<file path="config.mk">
export PLATFORM = asap7
export DESIGN_NAME = multicycle_ctrl
export DESIGN_NICKNAME = d
export VERILOG_FILES = /design/src/rtl/multicycle_ctrl_pkg.sv /design/src/rtl/multicycle_ctrl_typedecode.sv /design/src/rtl/multicycle_ctrl.sv
export SDC_FILE = /design/constraint.sdc
export NUM_CORES = 1
export LEC_CHECK = 0
export ABC_AREA = 1
export BUFFER_PORTS_ARGS = -buffer_cell BUFx3_ASAP7_75t_R
export CORE_MARGIN = 1
export CORE_UTILIZATION = 35
export CORNER = BC
export CTS_BUF_LIST = BUFx8_ASAP7_75t_R
export DETAILED_ROUTE_END_ITERATION = 6
export PLACE_DENSITY_LB_ADDON = 0.05
export SYNTH_ARGS = -nofsm -noshare
export SYNTH_HDL_FRONTEND = slang
export SYNTH_SLANG_ARGS = --single-unit
export TNS_END_PERCENT = 30
</file>
<file path="constraint.sdc">
# times in ps, capacitances in fF
create_clock -name clk -period 200 [get_ports clk]
set_input_delay 10 -clock clk [delete_from_list [all_inputs] [get_ports clk]]
set_output_delay 10 -clock clk [all_outputs]
set_load 0.5 [all_outputs]
</file>
<file path="src/rtl/multicycle_ctrl_pkg.sv">
// Shared types and encodings for the multi-cycle RV32I sequencer.
package multicycle_ctrl_pkg;

  localparam int unsigned OPCODE_W = 7;
  localparam int unsigned STATE_W  = 3;
  localparam int unsigned PC_SRC_W = 2;
  localparam int unsigned TMO_W    = 8;

  // Sequencer states; encodings are visible on the debug port.
  typedef enum logic [STATE_W-1:0] {
    ST_FETCH   = 3'd0,
    ST_DECODE  = 3'd1,
    ST_EXECUTE = 3'd2,
    ST_MEM     = 3'd3,
    ST_WB      = 3'd4,
    ST_TRAP    = 3'd7
  } state_t;

  // PC source select seen by the datapath mux.
  localparam logic [PC_SRC_W-1:0] PC_SRC_PLUS4  = 2'b00;
  localparam logic [PC_SRC_W-1:0] PC_SRC_PC_IMM = 2'b01;
  localparam logic [PC_SRC_W-1:0] PC_SRC_JALR   = 2'b10;

  // Trap cause codes.
  localparam logic CAUSE_ILLEGAL     = 1'b0;
  localparam logic CAUSE_BUS_TIMEOUT = 1'b1;

  // RV32I base opcodes (inst[6:0]).
  localparam logic [OPCODE_W-1:0] OPC_LUI    = 7'b0110111;
  localparam logic [OPCODE_W-1:0] OPC_AUIPC  = 7'b0010111;
  localparam logic [OPCODE_W-1:0] OPC_JAL    = 7'b1101111;
  localparam logic [OPCODE_W-1:0] OPC_JALR   = 7'b1100111;
  localparam logic [OPCODE_W-1:0] OPC_BRANCH = 7'b1100011;
  localparam logic [OPCODE_W-1:0] OPC_LOAD   = 7'b0000011;
  localparam logic [OPCODE_W-1:0] OPC_STORE  = 7'b0100011;
  localparam logic [OPCODE_W-1:0] OPC_OP_IMM = 7'b0010011;
  localparam logic [OPCODE_W-1:0] OPC_OP     = 7'b0110011;

  // One-hot instruction class flags produced by the type decoder.
  typedef struct packed {
    logic lui;
    logic auipc;
    logic jal;
    logic jalr;
    logic branch;
    logic load;
    logic store;
    logic op_imm;
    logic op;
  } inst_class_t;

  // An opcode is legal when it falls into any recognised class.
  function automatic logic is_legal(input inst_class_t cls);
    return (cls != '0);
  endfunction

endpackage

</file>
<file path="src/rtl/multicycle_ctrl_typedecode.sv">
// Classifies the instruction opcode into one-hot RV32I class flags.
module multicycle_ctrl_typedecode
  import multicycle_ctrl_pkg::*;
(
  input  logic [OPCODE_W-1:0] opcode,
  output inst_class_t         cls
);

  // Pure opcode match; unknown opcodes leave every flag clear.
  always_comb begin
    cls        = '0;
    cls.lui    = (opcode == OPC_LUI);
    cls.auipc  = (opcode == OPC_AUIPC);
    cls.jal    = (opcode == OPC_JAL);
    cls.jalr   = (opcode == OPC_JALR);
    cls.branch = (opcode == OPC_BRANCH);
    cls.load   = (opcode == OPC_LOAD);
    cls.store  = (opcode == OPC_STORE);
    cls.op_imm = (opcode == OPC_OP_IMM);
    cls.op     = (opcode == OPC_OP);
  end

endmodule

</file>
<file path="src/rtl/multicycle_ctrl.sv">
// Multi-cycle FETCH/DECODE/EXECUTE/MEM/WB sequencer with a shared memory port,
// bus-timeout watchdog and sticky trap state.
module multicycle_ctrl
  import multicycle_ctrl_pkg::*;
#(
  parameter int unsigned MEM_TIMEOUT = 255
) (
  input  logic                clk,
  input  logic                rst,
  input  logic [OPCODE_W-1:0] opcode,
  input  logic                mem_ready,
  input  logic                branch_taken,
  input  logic                stall,
  output logic                mem_req,
  output logic                mem_we,
  output logic                mem_addr_sel,
  output logic                ir_we,
  output logic                pc_we,
  output logic [PC_SRC_W-1:0] pc_src,
  output logic                reg_we,
  output logic                instret,
  output logic                trap,
  output logic                trap_cause,
  output logic [STATE_W-1:0]  state
);

  // Last count value at which a still-pending request times out.
  localparam logic [TMO_W-1:0] TMO_LAST = TMO_W'(MEM_TIMEOUT - 1);

  state_t           state_q;
  logic [TMO_W-1:0] tmo_cnt_q;
  logic             trap_q;
  logic             trap_cause_q;
  inst_class_t      cls;
  logic             legal;
  logic             tmo_hit;

  multicycle_ctrl_typedecode u_typedecode (
    .opcode (opcode),
    .cls    (cls)
  );

  assign legal   = is_legal(cls);
  assign tmo_hit = (tmo_cnt_q == TMO_LAST);

  // State sequencing, timeout counting and sticky trap capture.
  always_ff @(posedge clk) begin
    if (rst) begin
      state_q      <= ST_FETCH;
      tmo_cnt_q    <= '0;
      trap_q       <= 1'b0;
      trap_cause_q <= 1'b0;
    end else begin
      unique case (state_q)
        ST_FETCH: begin
          if (mem_ready) begin
            state_q <= ST_DECODE;
          end else if (tmo_hit) begin
            state_q      <= ST_TRAP;
            trap_q       <= 1'b1;
            trap_cause_q <= CAUSE_BUS_TIMEOUT;
          end else begin
            tmo_cnt_q <= tmo_cnt_q + TMO_W'(1);
          end
        end
        ST_DECODE: begin
          if (!stall) begin
            if (!legal) begin
              state_q      <= ST_TRAP;
              trap_q       <= 1'b1;
              trap_cause_q <= CAUSE_ILLEGAL;
            end else begin
              state_q <= ST_EXECUTE;
            end
          end
        end
        ST_EXECUTE: begin
          if (!stall) begin
            if (cls.branch) begin
              state_q   <= ST_FETCH;
              tmo_cnt_q <= '0;
            end else if (cls.load || cls.store) begin
              state_q   <= ST_MEM;
              tmo_cnt_q <= '0;
            end else begin
              state_q <= ST_WB;
            end
          end
        end
        ST_MEM: begin
          if (mem_ready) begin
            if (cls.store) begin
              state_q   <= ST_FETCH;
              tmo_cnt_q <= '0;
            end else begin
              state_q <= ST_WB;
            end
          end else if (tmo_hit) begin
            state_q      <= ST_TRAP;
            trap_q       <= 1'b1;
            trap_cause_q <= CAUSE_BUS_TIMEOUT;
          end else begin
            tmo_cnt_q <= tmo_cnt_q + TMO_W'(1);
          end
        end
        ST_WB: begin
          if (!stall) begin
            state_q   <= ST_FETCH;
            tmo_cnt_q <= '0;
          end
        end
        ST_TRAP: begin
          state_q <= ST_TRAP;
        end
        default: begin
          state_q   <= ST_FETCH;
          tmo_cnt_q <= '0;
        end
      endcase
    end
  end

  // Output decode from the registered state; handshake strobes follow mem_ready.
  always_comb begin
    mem_req      = 1'b0;
    mem_we       = 1'b0;
    mem_addr_sel = 1'b0;
    ir_we        = 1'b0;
    pc_we        = 1'b0;
    pc_src       = PC_SRC_PLUS4;
    reg_we       = 1'b0;
    instret      = 1'b0;
    if (!rst) begin
      unique case (state_q)
        ST_FETCH: begin
          mem_req = 1'b1;
          ir_we   = mem_ready;
        end
        ST_EXECUTE: begin
          if (cls.branch) begin
            pc_src  = branch_taken ? PC_SRC_PC_IMM : PC_SRC_PLUS4;
            pc_we   = !stall;
            instret = !stall;
          end
        end
        ST_MEM: begin
          mem_req      = 1'b1;
          mem_addr_sel = 1'b1;
          mem_we       = cls.store;
          if (mem_ready && cls.store) begin
            pc_we   = 1'b1;
            instret = 1'b1;
          end
        end
        ST_WB: begin
          if (cls.jal) begin
            pc_src = PC_SRC_PC_IMM;
          end else if (cls.jalr) begin
            pc_src = PC_SRC_JALR;
          end
          reg_we  = !stall;
          pc_we   = !stall;
          instret = !stall;
        end
        default: begin
          mem_req = 1'b0;
        end
      endcase
    end
  end

  // Status outputs read as zero while reset is held.
  assign trap       = trap_q & ~rst;
  assign trap_cause = trap_cause_q & ~rst;
  assign state      = rst ? '0 : state_q;

endmodule

</file>
Word level (Yosys, flattened, before mapping)
Index checks and enable logic that the tools add are counted.

storage, ports and cells
  register bits after elaboration = 13
  input bits = 12
  output and inout port bits = 14
  word-level logic and storage cells = 93

cells by class
  add/subtract/negate cells = 1
  equality and inequality tests = 24
  multiplexer cells = 49
  bitwise operators = 4
  reductions and logical operators = 11

operators with widths
  cell                                            count
  two-way mux 8 bit                               8
  one-hot mux 8 bit (5 select lines)              1
  two-way mux 3 bit                               11
  == test 7 x 6 -> 1 bit (second input constant)  3
  == test 7 bit (second input constant)           3
  two-way mux 1 bit                               21
  one-hot mux 3 bit (6 select lines)              1
  == test 7 x 5 -> 1 bit (second input constant)  2
  inequality test 2 bit (second input constant)   6
  nonzero test 9 bit                              1
  adder 8 x 1 -> 8 bit (second input constant)    1
  == test 8 bit (second input constant)           1
  == test 7 x 2 -> 1 bit (second input constant)  1
  == test 3 x 2 -> 1 bit (second input constant)  2
  == test 3 bit (second input constant)           2
  two-way mux 2 bit                               3
  inequality test 3 bit (second input constant)   2
  AND reduction 6 bit                             1
  AND reduction 5 bit                             1
  one-hot mux 1 bit (2 select lines)              2
  one-hot mux 2 bit (2 select lines)              1
  OR reduction 2 bit                              2
  == test 3 x 1 -> 1 bit (second input constant)  1
  zero test 3 bit                                 1
  9 further kinds                                 11

Longest topological paths before layout
Gate-level depths: netlist (run 1).

  depth in word-level cells = 6
  gate-level depth with buffers = 11
  gate-level depth less buffers = 9

Cells and area by module
A second synthesis (run 1) with hierarchy kept.

second synthesis, totals
  cell total of the unflattened synthesis = 193
  area, all modules = 22.584 µm²

modules (own cells, without submodules)
  module                      instances  cells each  area each (µm²)  sequential area each (µm²)
  multicycle_ctrl             1          168         19.639           3.791
  multicycle_ctrl_typedecode  1          25          2.945            0.000

Least setup slack after synthesis (run 1)
Ideal clock, no wire load.

  kind = register to register
  from = register state_q[2]
  to = register state_q[2]
  setup time = 15.3 ps
  data arrival time = 163.6 ps
  required time = 184.7 ps
  path slack = 21.1 ps
  cell stages (with the launch flop) = 12
  path buffers = 2
  period minus slack after synthesis = 178.9 ps
  cell sequence = DFFHQNx1 > BUFx12f > INVx8 > NOR2x2 > NAND2x2 > NOR2x2 > INVx2 > AO21x1 > BUFx6f > NAND2x2 > OAI21x1 > NAND2x2

on the way
  cells in the longest elaborated chain, start to end = 3
  elaborated cells between the ends (all ways) = 14
  classes of those cells = eq/ne: 8; mux: 4; reduce/logical: 2

ends and longest elaborated chain
  element                                                                                     RTL line               text
  start: declaration                                                                          multicycle_ctrl.sv:30  state_t state_q;
  start signal: assignment                                                                    multicycle_ctrl.sv:49  state_q <= ST_FETCH;
  start signal: assignment                                                                    multicycle_ctrl.sv:57  state_q <= ST_DECODE;
  start signal: assignment                                                                    multicycle_ctrl.sv:59  state_q <= ST_TRAP;
  == test 3 x 1 -> 1 bit (tied with other cells)                                              multicycle_ctrl.sv:54  unique case (state_q)
  inequality test 2 bit (no line) (tied with other cells)                                     -
  AND reduction 3 bit (no line) / one-hot mux 3 bit (6 select lines) (equally long branches)  -

Parallel ways exist; a longest one is shown, timed or not.
A chain may end at the register's enable or synchronous reset.

Worst setup path in the final report (run 1)
  from = register state_q[0]
  to = output port pc_we

on the way
  cells in the longest elaborated chain, start to end = 3
  elaborated cells between the ends (all ways) = 5
  classes of those cells = eq/ne: 3; mux: 2

ends and longest elaborated chain
  element                                                         RTL line                text
  == test 3 bit / == test 3 x 2 -> 1 bit (equally long branches)  multicycle_ctrl.sv:134  unique case (state_q)
  one-hot mux 1 bit (3 select lines) (*)                          multicycle_ctrl.sv:134
  two-way mux 1 bit (*)                                           multicycle_ctrl.sv:133  if (!rst) begin
  end: declaration                                                multicycle_ctrl.sv:18   output logic pc_we,

Mark *: on every way between the ends. The rest lies on a longest branch, timed or not.

==> results of run 1 <==
==> worst paths after layout <==
| kind | to | startpoint | cells past startpoint | slack [ps] |
|---|---|---|---|---|
| max reg2reg | tmo_cnt_q[2]$_SDFFE_PP0P_ | state_q[2]$_SDFFE_PP0P_ | 9 | 7 |
| min reg2reg | trap_q$_SDFFE_PP0P_ | trap_q$_SDFFE_PP0P_ | 2 | 50 |
| max | pc_we | state_q[0]$_SDFFE_PP0P_ | 7 | 6 |
| min | tmo_cnt_q[0]$_SDFFE_PP0P_ | rst | 2 | 1 |
==> state kept, by name, summed over array words and instances, names as in the netlist <==
register	cells
tmo_cnt_q	8
trap_q	1
trap_cause_q	1
state_q	3
==> layer usage <==
metal  up-vias  wire length [µm]
M1         726                 -
M5           0                12
M2         889               177
M4          18                21
M7           -                 0
M6           0                 0
M3          45               234
==> power groups by stage <==
| stage | combinational [µW] | clock (µW) | sequential, µW |
|---|---|---|---|
| floorplan | 534 | 0 | 151 |
| global placement | 597 | 0 | 162 |
| detailed placement | 591 | 0 | 162 |
| CTS | 619 | 108 | 155 |
| global route | 643 | 110 | 158 |
| finish | 613 | 106 | 156 |
==> repair_timing <==
| action | CTS | global route |
|---|---|---|
| endpoints found under the hold margin | 1 | 0 |
| gates cloned | 0 | 0 |
| pin swaps | 1 | 0 |
| setup endpoints to repair | 2 | 7 |
| setup buffers | 3 | 0 |
| hold buffers | 1 | 0 |
| gates resized for setup | 2 | 1 |
==> synthesized netlist by cell type <==
cell,n
NOR2x2,5
INVx8,1
AND3x1,6
BUFx12f,2
NOR3x1,3
INVx1,28
DFFHQNx1,13
AO21x1,2
OAI21x1,24
OR5x1,1
BUFx3,1
OR2x2,1
BUFx6f,2
NAND2x2,5
NAND3x1,14
INVx3,1
AND2x2,8
NOR2x1,32
XOR2x2,3
BUFx2,3
OA21x2,3
INVx2,4
AO32x1,1
NAND2x1,27
AOI21x1,19
==> per-stage QoR <==
| stage | total power (µW) | hold slack, ps | TNS (ps) | instance area, µm² |
|---|---|---|---|---|
| after floorplan | 686 | 15.3 | 0 | 23.5 |
| after global placement | 758 | 31.8 | 0 | 27.1 |
| after detailed placement | 753 | 31.8 | 0 | 27.1 |
| after CTS | 882 | 0.724 | 0 | 28.2 |
| after global routing | 911 | 2.18 | -0.245 | 28.2 |
| final | 876 | 1.13 | 0 | 28.2 |
==> placed cells by master (no fill, tap or decap), drive strengths merged <==
master	n
AND2	8
OAI21	24
AOI21	19
INV	35
XOR2	3
NAND3	14
OA21	3
OR5	1
AO32	1
AO21	2
NOR3	3
OR2	1
NOR2	37
NAND2	32
DFFHQN	13
BUF	40
AND3	6
==> cell type report <==
class / instances / area, µm² / area share
clock buffers: 3 / 0.525 / 0.0186
multi-input cells: 154 / 17.0 / 0.603
flip-flops and latches: 13 / 3.82 / 0.135
clock inverters: 1 / 0.0437 / 0.00155
repair buffers: 37 / 3.40 / 0.120
inverters: 34 / 1.68 / 0.0594
well taps: 60 / 1.75 / 0.0620
==> critical path: stages (launching register included) <==
cell      delay, ps
DFFHQNx1         41
BUFx6f           19
INVx3            12
NOR3x2           11
AND3x1           20
OA21x2           17
OA21x2           17
BUFx3            12
==> logic make-up after synthesis <==
| kind of cell | count (synthesis) | share of synthesized area |
|---|---|---|
| buffers and inverters | 42 | 0.119 |
| flip-flops | 13 | 0.162 |
| XOR/XNOR | 3 | 0.0205 |
| AND/OR/NAND/NOR | 102 | 0.459 |
| AO/OA/AOI/OAI | 49 | 0.239 |
==> metrics.txt, run 1 <==
# TYPE chip_impl_metric gauge
chip_impl_metric{name="grt_first_pass_wirelength",unit="µm"} 744
chip_impl_metric{name="power.share.combinational",unit=""} 0.700
chip_impl_metric{name="drt.antenna.violating_nets",unit=""} 0
chip_impl_metric{name="detailed_place_hpwl",unit="µm"} 377
chip_impl_metric{name="cellLeakagePower",unit="µW"} 0.0184
chip_impl_metric{name="buffer_ports.inserted",unit=""} 25
chip_impl_metric{name="placement_rows",unit=""} 30
chip_impl_metric{name="layout.filler_cells",unit=""} 383
chip_impl_metric{name="global_route.overflow_total",unit=""} 0
chip_impl_metric{name="cp.arrival",unit="ps"} 184
chip_impl_metric{name="setup_viol",unit=""} 0
chip_impl_metric{name="dieArea",unit="µm²"} 104
chip_impl_metric{name="synthesis.yosys.warnings",unit=""} 1
chip_impl_info{name="busiest_layer",value="M3"} 1
chip_impl_metric{name="grt_max_degree",unit=""} 20
chip_impl_metric{name="layout-drive-gt1-share",unit=""} 0.306
chip_impl_metric{name="dr.first_iter.drc_count",unit=""} 6
chip_impl_metric{name="final-max-slew-violation-count",unit=""} 0
chip_impl_info{name="setup_cp_type",value="reg -> out"} 1
chip_impl_metric{name="placedCellCount",unit=""} 294
chip_impl_metric{name="final_core_utilization",unit=""} 0.427
chip_impl_metric{name="worst-path-max-fanout",unit=""} 6
chip_impl_metric{name="final_cycle_utilization_of_the_critical_path",unit=""} 0.972
chip_impl_info{name="synth_area_leaders",value="DFFHQNx1 (16%), NOR2x1 (12%), OAI21x1 (12%)"} 1
chip_impl_info{name="timing.critical_path.to_type",value="output pin"} 1
chip_impl_metric{name="cp_data_required_time",unit="ps"} 190
chip_impl_info{name="timing.hold.worst.class",value="in -> reg"} 1
chip_impl_metric{name="placeableCoreArea",unit="µm²"} 66.0
chip_impl_metric{name="nets",unit=""} 255
chip_impl_metric{name="cts_max_path_buffers",unit=""} 2
chip_impl_metric{name="synth_cells",unit=""} 209
chip_impl_metric{name="timing_worst_slew_pin_value",unit="ps"} 59.9
chip_impl_metric{name="router_iterations_before_antenna_repair",unit=""} 2
chip_impl_metric{name="avg_wl_per_cell",unit="µm"} 1.47
chip_impl_metric{name="clockPowerShare",unit=""} 0.122
chip_impl_info{name="synthDominantAreaCellType",value="DFFHQNx1"} 1
chip_impl_metric{name="number_of_top_level_design_ports",unit=""} 26
chip_impl_metric{name="synth_largest_type_area_fraction",unit=""} 0.162
chip_impl_metric{name="start_util",unit=""} 0.355
chip_impl_metric{name="x_dimension_of_the_die",unit="µm"} 10.2
chip_impl_metric{name="weighted_congestion_reported_at_the_end_of_routability_driven_placement",unit=""} 0.527
chip_impl_metric{name="max_cap_violations",unit=""} 0
chip_impl_metric{name="tritoncts_num_sinks",unit=""} 13
chip_impl_metric{name="netlist-cell-type-count",unit=""} 25
chip_impl_metric{name="avgViaCountPerCell",unit=""} 5.56
chip_impl_metric{name="worst_ir_drop_vdd",unit="mV"} 6.14
chip_impl_metric{name="finalNonFillerCells",unit=""} 302
chip_impl_metric{name="max_clock_freq",unit="GHz"} 5.14
chip_impl_metric{name="overall_fraction_of_global_route_tracks_in_use",unit=""} 0.0576
chip_impl_metric{name="synth.net_count",unit=""} 221
chip_impl_metric{name="post-route-worst-setup-slack",unit="ps"} 5.63
chip_impl_metric{name="total_via_count_after_detailed_routing",unit=""} 1678
chip_impl_metric{name="seq_power_share",unit=""} 0.179
chip_impl_metric{name="period_minus_slack",unit="ps"} 194
chip_impl_metric{name="first_global_vias",unit=""} 1681
chip_impl_metric{name="routed_wl",unit="µm"} 445
chip_impl_metric{name="powerDensity",unit="nW/µm²"} 31000
chip_impl_metric{name="skew",unit="ps"} 0.847
chip_impl_metric{name="m3_usage",unit=""} 0.124
chip_impl_info{name="critical_path.startpoint_type",value="register"} 1
chip_impl_metric{name="grt.m4_usage",unit=""} 0.0190
chip_impl_metric{name="switching_share",unit=""} 0.519
chip_impl_metric{name="post-route-drc-count",unit=""} 0
chip_impl_metric{name="post-place-ws",unit="ps"} 2.61
chip_impl_metric{name="hold_viol_final",unit=""} 0
chip_impl_metric{name="htree_num_levels",unit=""} 1
chip_impl_metric{name="clkTransAtPathRegs",unit="ps"} 10
chip_impl_info{name="tritoncts",value="built"} 1
chip_impl_info{name="outcome",value="completed"} 1
chip_impl_metric{name="switchingPower",unit="µW"} 454
chip_impl_metric{name="number_of_inserted_diodes",unit=""} 0
chip_impl_metric{name="clock_network_latency_to_the_later_pin_of_the_worst_skew_pair",unit="ps"} 33
chip_impl_metric{name="synth_seq_area_share",unit=""} 0.162
chip_impl_metric{name="internal_portion_of_total_power",unit="µW"} 421
chip_impl_metric{name="die_height",unit="µm"} 10.2
chip_impl_info{name="clk_root_buffer_cell",value="BUFx8"} 1
chip_impl_metric{name="area_overhead_of_the_layout_relative_to_synthesis",unit="%"} 20.3
chip_impl_metric{name="ys_ff_latch",unit=""} 13
chip_impl_metric{name="gr-usage-m2",unit=""} 0.122
chip_impl_metric{name="worst_slew_margin_relative_to_its_limit",unit=""} 0.813
chip_impl_metric{name="tritoncts.num_buffers",unit=""} 3
chip_impl_metric{name="syn_avg_cell_area",unit="µm²"} 0.112
chip_impl_metric{name="synth_area",unit="µm²"} 23.5
No activity file was read; power rests on OpenSTA's default activity.
==> run 2, diff against run 1 <==
Settings changed: CORE_MARGIN 1 to 0.75.
==> metrics.txt, run 2 (synthesized netlist as in run 1, its figures left out) <==
# TYPE chip_impl_metric gauge
chip_impl_metric{name="routed_wl",unit="µm"} 446
chip_impl_metric{name="worst-path-max-fanout",unit=""} 4
chip_impl_metric{name="dieArea",unit="µm²"} 93.8
chip_impl_info{name="worstHoldEndpoint",value="tmo_cnt_q[0]$_SDFFE_PP0P_"} 1
chip_impl_metric{name="post-place-ws",unit="ps"} -1.25
chip_impl_metric{name="min_path_cells",unit=""} 2
chip_impl_metric{name="period_minus_slack",unit="ps"} 194
chip_impl_metric{name="buffer_ports.inserted",unit=""} 25
chip_impl_metric{name="area_overhead_of_the_layout_relative_to_synthesis",unit="%"} 20.3
chip_impl_metric{name="die_height",unit="µm"} 9.69
chip_impl_info{name="worst_hold_startpoint",value="rst"} 1
chip_impl_info{name="tritoncts",value="built"} 1
chip_impl_metric{name="tritoncts_num_sinks",unit=""} 13
chip_impl_metric{name="weighted_congestion_reported_at_the_end_of_routability_driven_placement",unit=""} 0.513
chip_impl_metric{name="tritoncts.num_buffers",unit=""} 3
chip_impl_info{name="timing.critical_path.to_type",value="output pin"} 1
chip_impl_metric{name="worst_ir_drop_vdd",unit="mV"} 5.79
chip_impl_info{name="largestRegisters",value="tmo_cnt_q (8), state_q (3)"} 1
chip_impl_metric{name="max_cap_violations",unit=""} 0
chip_impl_metric{name="router_iterations_before_antenna_repair",unit=""} 2
chip_impl_metric{name="cp.arrival",unit="ps"} 184
chip_impl_metric{name="worst_slew_margin_relative_to_its_limit",unit=""} 0.763
chip_impl_metric{name="nets",unit=""} 254
chip_impl_metric{name="number_of_top_level_design_ports",unit=""} 26
chip_impl_metric{name="cellLeakagePower",unit="µW"} 0.0184
chip_impl_metric{name="fin_worst_hold_slack",unit="ps"} -0.00103
chip_impl_metric{name="clock_network_latency_to_the_later_pin_of_the_worst_skew_pair",unit="ps"} 33
chip_impl_info{name="worst_flop_to_flop_path_startpoint",value="state_q[0]$_SDFFE_PP0P_"} 1
chip_impl_info{name="worst_r2r_dst",value="tmo_cnt_q[2]$_SDFFE_PP0P_"} 1
chip_impl_info{name="critical_path.startpoint_type",value="register"} 1
chip_impl_info{name="crit_path_from",value="state_q[0]$_SDFFE_PP0P_"} 1
chip_impl_metric{name="number_of_flip_flops_under_the_largest_register_name",unit=""} 8
chip_impl_metric{name="drt.antenna.violating_nets",unit=""} 0
chip_impl_metric{name="avg_wl_per_cell",unit="µm"} 1.48
chip_impl_metric{name="grt_max_degree",unit=""} 20
chip_impl_metric{name="setup_viol",unit=""} 0
chip_impl_metric{name="total_via_count_after_detailed_routing",unit=""} 1678
chip_impl_metric{name="post-route-drc-count",unit=""} 0
chip_impl_info{name="grt_setup_unrepaired",value="no"} 1
chip_impl_metric{name="final_core_utilization",unit=""} 0.427
chip_impl_metric{name="post-route-worst-setup-slack",unit="ps"} 5.72
chip_impl_metric{name="clkTransAtPathRegs",unit="ps"} 10
chip_impl_metric{name="final_cycle_utilization_of_the_critical_path",unit=""} 0.971
chip_impl_metric{name="global_route.overflow_total",unit=""} 0
chip_impl_info{name="outcome",value="finished, violations left"} 1
chip_impl_metric{name="grt_first_pass_wirelength",unit="µm"} 753
chip_impl_metric{name="skew",unit="ps"} 1.34
chip_impl_metric{name="timing_worst_slew_pin_value",unit="ps"} 75.8
chip_impl_metric{name="rr_worst_depth",unit=""} 9
chip_impl_info{name="timing.hold.worst.class",value="in -> reg"} 1
chip_impl_metric{name="cp_data_required_time",unit="ps"} 190
chip_impl_metric{name="number_of_inserted_diodes",unit=""} 0
chip_impl_metric{name="placement_rows",unit=""} 30
chip_impl_info{name="most-common-layout-cells",value="NOR2x1 (32), BUFx3 (30), INVx1 (29), NAND2x1 (27), OAI21x1 (24)"} 1
chip_impl_metric{name="avgViaCountPerCell",unit=""} 5.57
chip_impl_info{name="setup_cp_type",value="reg -> out"} 1
chip_impl_metric{name="max_clock_freq",unit="GHz"} 5.15
chip_impl_metric{name="reg2reg_setup_slack",unit="ps"} 10
chip_impl_metric{name="overall_fraction_of_global_route_tracks_in_use",unit=""} 0.0651
chip_impl_info{name="clk_root_buffer_cell",value="BUFx8"} 1
chip_impl_info{name="layout.cells.most_common",value="NOR2x1"} 1
chip_impl_metric{name="placeableCoreArea",unit="µm²"} 66.0
chip_impl_metric{name="hold_viol_final",unit=""} 1
chip_impl_metric{name="dr.first_iter.drc_count",unit=""} 19
chip_impl_metric{name="detailed_place_hpwl",unit="µm"} 376
chip_impl_metric{name="htree_num_levels",unit=""} 1
chip_impl_metric{name="start_util",unit=""} 0.355
chip_impl_metric{name="layout-drive-gt1-share",unit=""} 0.307
chip_impl_info{name="top_register_by_number_of_flip_flops",value="tmo_cnt_q"} 1
chip_impl_metric{name="finalPower",unit="µW"} 880
chip_impl_metric{name="layout.filler_cells",unit=""} 362
chip_impl_info{name="violations",value="negative hold slack"} 1
chip_impl_metric{name="final-max-slew-violation-count",unit=""} 0
chip_impl_metric{name="cts_max_path_buffers",unit=""} 2
chip_impl_metric{name="powerDensity",unit="nW/µm²"} 31200
chip_impl_metric{name="first_global_vias",unit=""} 1644
chip_impl_metric{name="x_dimension_of_the_die",unit="µm"} 9.69
==> run 2: worst max-delay path by stage <==
stage          cells after the start  slack, ps                   endpoint
4_1_cts                            9        0.3  tmo_cnt_q[7]$_SDFFE_PP0P_
3_5_place_dp                       9         -1  tmo_cnt_q[0]$_SDFFE_PP0P_
3_3_place_gp                       9         -2  tmo_cnt_q[0]$_SDFFE_PP0P_
2_1_floorplan                     11         21    state_q[2]$_SDFFE_PP0P_
6_report                           6          6                  pc_src[0]
5_1_grt                            6        0.5                  pc_src[0]
==> run 2: critical path, stage by stage, from the launching register on <==
cell      delay [ps]
DFFHQNx2          46
BUFx4f            20
NAND2x2           17
INVx1             11
AND2x2            19
AO32x1            23
BUFx3             12
==> run 2: through the flow <==
stage	setup TNS, ps	instance area [µm²]	std cells
finish	0	28.2	301
floorplan	0	23.5	209
CTS	0	27.9	300
detailed placement	-1.25	27.0	294
global route	0	28.2	301
global placement	-4.42	27.0	294
==> run 2: layout make-up <==
class | instances | area [µm²] | area share
clock buffers | 3 | 0.525 | 0.0186
clock inverters | 1 | 0.0437 | 0.00155
inverters | 34 | 1.68 | 0.0594
multi-input cells | 154 | 17.0 | 0.603
flip-flops and latches | 13 | 3.82 | 0.135
well taps | 60 | 1.75 | 0.0620
repair buffers | 36 | 3.40 | 0.120
==> run 2: power breakdown <==
| part | internal [µW] | switching [µW] |
|---|---|---|
| clock | 69.0 | 37.8 |
| combinational | 220 | 395 |
| sequential | 136 | 22.5 |
==> run 2: routing by layer <==
metal  up-vias  routed length, µm  global-route usage  share of wire
M7           -                  0                   0              0
M6           0                  0                   0              0
M5           0                  9              0.0127          0.020
M4          15                 15              0.0194          0.034
M3          45                240               0.138           0.54
M2         894                180               0.142           0.40
M1         724                  -                   -              -
==> run 2: what timing repair did <==
| action | in CTS | in global routing |
|---|---|---|
| endpoints found under the setup margin | 3 | 12 |
| gates resized for setup | 2 | 7 |
| hold endpoints to repair | 1 | 0 |
| hold buffers | 1 | 0 |
| pin swaps | 0 | 2 |
| setup buffers | 1 | 1 |
==> run 3, diff against run 2 <==
Settings changed: CTS_CLUSTER_SIZE from default to 10, RECOVER_POWER from default to 50, SETUP_SLACK_MARGIN from default to 30.0.
==> metrics.txt, run 3 (synthesized netlist as in run 1, its figures left out) <==
# TYPE chip_impl_metric gauge
chip_impl_info{name="outcome",value="completed"} 1
chip_impl_metric{name="layout-drive-gt1-share",unit=""} 0.314
chip_impl_metric{name="m3_routed_wirelength",unit="µm"} 227
chip_impl_metric{name="total_via_count_after_detailed_routing",unit=""} 1737
chip_impl_info{name="layout.cells.most_common",value="NOR2x1"} 1
chip_impl_metric{name="htree_num_levels",unit=""} 1
chip_impl_info{name="timing.hold.worst.class",value="in -> reg"} 1
chip_impl_info{name="setup_cp_type",value="reg -> out"} 1
chip_impl_info{name="clk_root_buffer_cell",value="BUFx8"} 1
chip_impl_metric{name="global_route.overflow_total",unit=""} 0
chip_impl_metric{name="max_clock_freq",unit="GHz"} 5.18
chip_impl_metric{name="hold_viol_final",unit=""} 0
chip_impl_metric{name="setup_viol",unit=""} 0
chip_impl_metric{name="finalNonFillerCells",unit=""} 305
chip_impl_metric{name="period_minus_slack",unit="ps"} 193
chip_impl_metric{name="max_cap_violations",unit=""} 0
chip_impl_metric{name="timing_worst_slew_pin_value",unit="ps"} 75.9
chip_impl_info{name="top_register_by_number_of_flip_flops",value="tmo_cnt_q"} 1
chip_impl_metric{name="cp.arrival",unit="ps"} 183
chip_impl_metric{name="skew",unit="ps"} 1.54
chip_impl_metric{name="routedLengthm2",unit="µm"} 193
chip_impl_metric{name="final-max-slew-violation-count",unit=""} 0
chip_impl_metric{name="tritoncts_num_sinks",unit=""} 13
chip_impl_metric{name="routed_wl",unit="µm"} 454
chip_impl_metric{name="area_overhead_of_the_layout_relative_to_synthesis",unit="%"} 21.9
chip_impl_info{name="critical_path.most_common_cell",value="NOR2x2"} 1
chip_impl_metric{name="first_global_vias",unit=""} 1646
chip_impl_metric{name="grt_max_degree",unit=""} 20
chip_impl_metric{name="buffers_and_inverters_on_the_worst_path",unit=""} 2
chip_impl_metric{name="grt_first_pass_wirelength",unit="µm"} 739
chip_impl_metric{name="avg_wl_per_cell",unit="µm"} 1.49
chip_impl_metric{name="x_dimension_of_the_die",unit="µm"} 9.69
chip_impl_info{name="worst_flop_to_flop_path_startpoint",value="state_q[0]$_SDFFE_PP0P_"} 1
chip_impl_metric{name="clkTransAtPathRegs",unit="ps"} 11
chip_impl_metric{name="dr.first_iter.drc_count",unit=""} 13
chip_impl_metric{name="number_of_flip_flops_under_the_largest_register_name",unit=""} 8
chip_impl_info{name="most-common-layout-cells",value="NOR2x1 (32), BUFx3 (30), INVx1 (28), NAND2x1 (27), OAI21x1 (24)"} 1
chip_impl_metric{name="drt.antenna.violating_nets",unit=""} 0
chip_impl_metric{name="weighted_congestion_reported_at_the_end_of_routability_driven_placement",unit=""} 0.522
chip_impl_metric{name="tritoncts.num_buffers",unit=""} 3
chip_impl_metric{name="start_util",unit=""} 0.355
chip_impl_info{name="worst_r2r_dst",value="tmo_cnt_q[6]$_SDFFE_PP0P_"} 1
chip_impl_info{name="cpLargestDelayFamily",value="flip-flops"} 1
chip_impl_metric{name="detailed_place_hpwl",unit="µm"} 365
chip_impl_metric{name="placedCellCount",unit=""} 293
chip_impl_metric{name="rr_worst_depth",unit=""} 9
chip_impl_metric{name="wl_m4",unit="µm"} 24
chip_impl_metric{name="die_height",unit="µm"} 9.69
chip_impl_metric{name="avgViaCountPerCell",unit=""} 5.70
chip_impl_info{name="largestRegisters",value="tmo_cnt_q (8), state_q (3)"} 1
chip_impl_metric{name="final_cycle_utilization_of_the_critical_path",unit=""} 0.965
chip_impl_metric{name="worst-path-max-fanout",unit=""} 3
chip_impl_metric{name="buffer_ports.inserted",unit=""} 25
chip_impl_metric{name="powerDensity",unit="nW/µm²"} 31600
chip_impl_metric{name="cellLeakagePower",unit="µW"} 0.0187
chip_impl_metric{name="min_path_cells",unit=""} 4
chip_impl_metric{name="router_iterations_before_antenna_repair",unit=""} 2
chip_impl_info{name="grt_setup_unrepaired",value="yes"} 1
chip_impl_metric{name="number_of_inserted_diodes",unit=""} 0
chip_impl_metric{name="reg2reg_setup_slack",unit="ps"} 10
chip_impl_info{name="critical_path.startpoint_type",value="register"} 1
chip_impl_metric{name="cp_data_required_time",unit="ps"} 190
chip_impl_metric{name="number_of_top_level_design_ports",unit=""} 26
chip_impl_metric{name="clock_network_latency_to_the_later_pin_of_the_worst_skew_pair",unit="ps"} 34
chip_impl_info{name="path_cells",value="BUFx6f > NOR2x2 > NAND2x2 > NOR2x2 > AND3x1 > OA21x2 > BUFx3"} 1
chip_impl_metric{name="placement_rows",unit=""} 30
chip_impl_metric{name="maximum_cell_stage_delay_along_the_critical_path",unit="ps"} 50
chip_impl_info{name="worstHoldEndpoint",value="state_q[2]$_SDFFE_PP0P_"} 1
chip_impl_metric{name="placeableCoreArea",unit="µm²"} 66.0
chip_impl_metric{name="nets",unit=""} 258
chip_impl_metric{name="post-route-drc-count",unit=""} 0
chip_impl_info{name="worst_hold_startpoint",value="stall"} 1
chip_impl_metric{name="dieArea",unit="µm²"} 93.8
chip_impl_metric{name="setup-tns-final",unit="ps"} 0
chip_impl_metric{name="worst_ir_drop_vdd",unit="mV"} 6.48
chip_impl_metric{name="fin_worst_hold_slack",unit="ps"} 7.47
chip_impl_metric{name="cts_max_path_buffers",unit=""} 2
chip_impl_metric{name="worst_slew_margin_relative_to_its_limit",unit=""} 0.763
chip_impl_metric{name="overall_fraction_of_global_route_tracks_in_use",unit=""} 0.0650
chip_impl_info{name="tritoncts",value="built"} 1
chip_impl_info{name="critical-path-slowest-cell",value="DFFHQNx2"} 1
chip_impl_info{name="timing.critical_path.to_type",value="output pin"} 1
## run 3: how the worst max path moves through the flow
| stage | from | end | slack, ps | cells after the start |
|---|---|---|---|---|
| 5_1_grt | state_q[0]$_SDFFE_PP0P_ | pc_we | 2 | 7 |
| 3_3_place_gp | state_q[0]$_SDFFE_PP0P_ | tmo_cnt_q[3]$_SDFFE_PP0P_ | 10 | 8 |
| 6_report | state_q[0]$_SDFFE_PP0P_ | instret | 7 | 7 |
| 3_5_place_dp | state_q[0]$_SDFFE_PP0P_ | tmo_cnt_q[1]$_SDFFE_PP0P_ | 10 | 8 |
| 2_1_floorplan | state_q[2]$_SDFFE_PP0P_ | state_q[2]$_SDFFE_PP0P_ | 22 | 11 |
| 4_1_cts | state_q[0]$_SDFFE_PP0P_ | instret | 7 | 7 |
## run 3: final cells by class
cell class | count | area, µm²
Inverter | 34 | 1.69
Multi-Input combinational cell | 154 | 17.1
Tap cell | 60 | 1.75
Timing Repair Buffer | 40 | 3.72
Clock inverter | 1 | 0.0437
Sequential cell | 13 | 3.81
Fill cell | 359 | 37.5
Clock buffer | 3 | 0.525
## run 3: repair_timing
action | CTS | global route
hold buffers | 2 | 0
hold endpoints to repair | 2 | 0
cloned | 0 | 0
pin swaps | 3 | 2
setup endpoints to repair | 20 | 20
setup buffers | 6 | 0
gates resized for setup | 5 | 0
## run 3: through the flow
stage | worst slack (ps) | utilization | area [µm²] | power, µW
after floorplan | 22.3 | - | 23.4 | 681
after global placement | 10.4 | 0.409 | 27.0 | 750
after detailed placement | 9.97 | 0.409 | 27.0 | 746
after CTS | 7.19 | 0.434 | 28.6 | 910
after global routing | 2.07 | 0.433 | 28.6 | 939
final | 6.97 | 0.433 | 28.6 | 902
## run 3: power breakdown
group	internal, µW	leakage (µW)	switching (µW)
Clock	69.1	0.000473	40.8
Sequential	135	0.00217	14.6
Combinational	235	0.0161	408
Total	439	0.0187	463
## run 3: metal layers
| metal | vias to the layer above | part of all wire | global-route usage |
|---|---|---|---|
| M7 | - | 0 | 0 |
| M6 | 0 | 0 | 0 |
| M5 | 0 | 0.020 | 0.0155 |
| M4 | 18 | 0.053 | 0.0189 |
| M3 | 58 | 0.50 | 0.134 |
| M2 | 929 | 0.43 | 0.144 |
| M1 | 732 | - | - |
## run 3: tightest hold or removal path: stages
cell     delay, ps
BUFx2           10
BUFx3           14
NAND2x1         11
NAND2x2          6
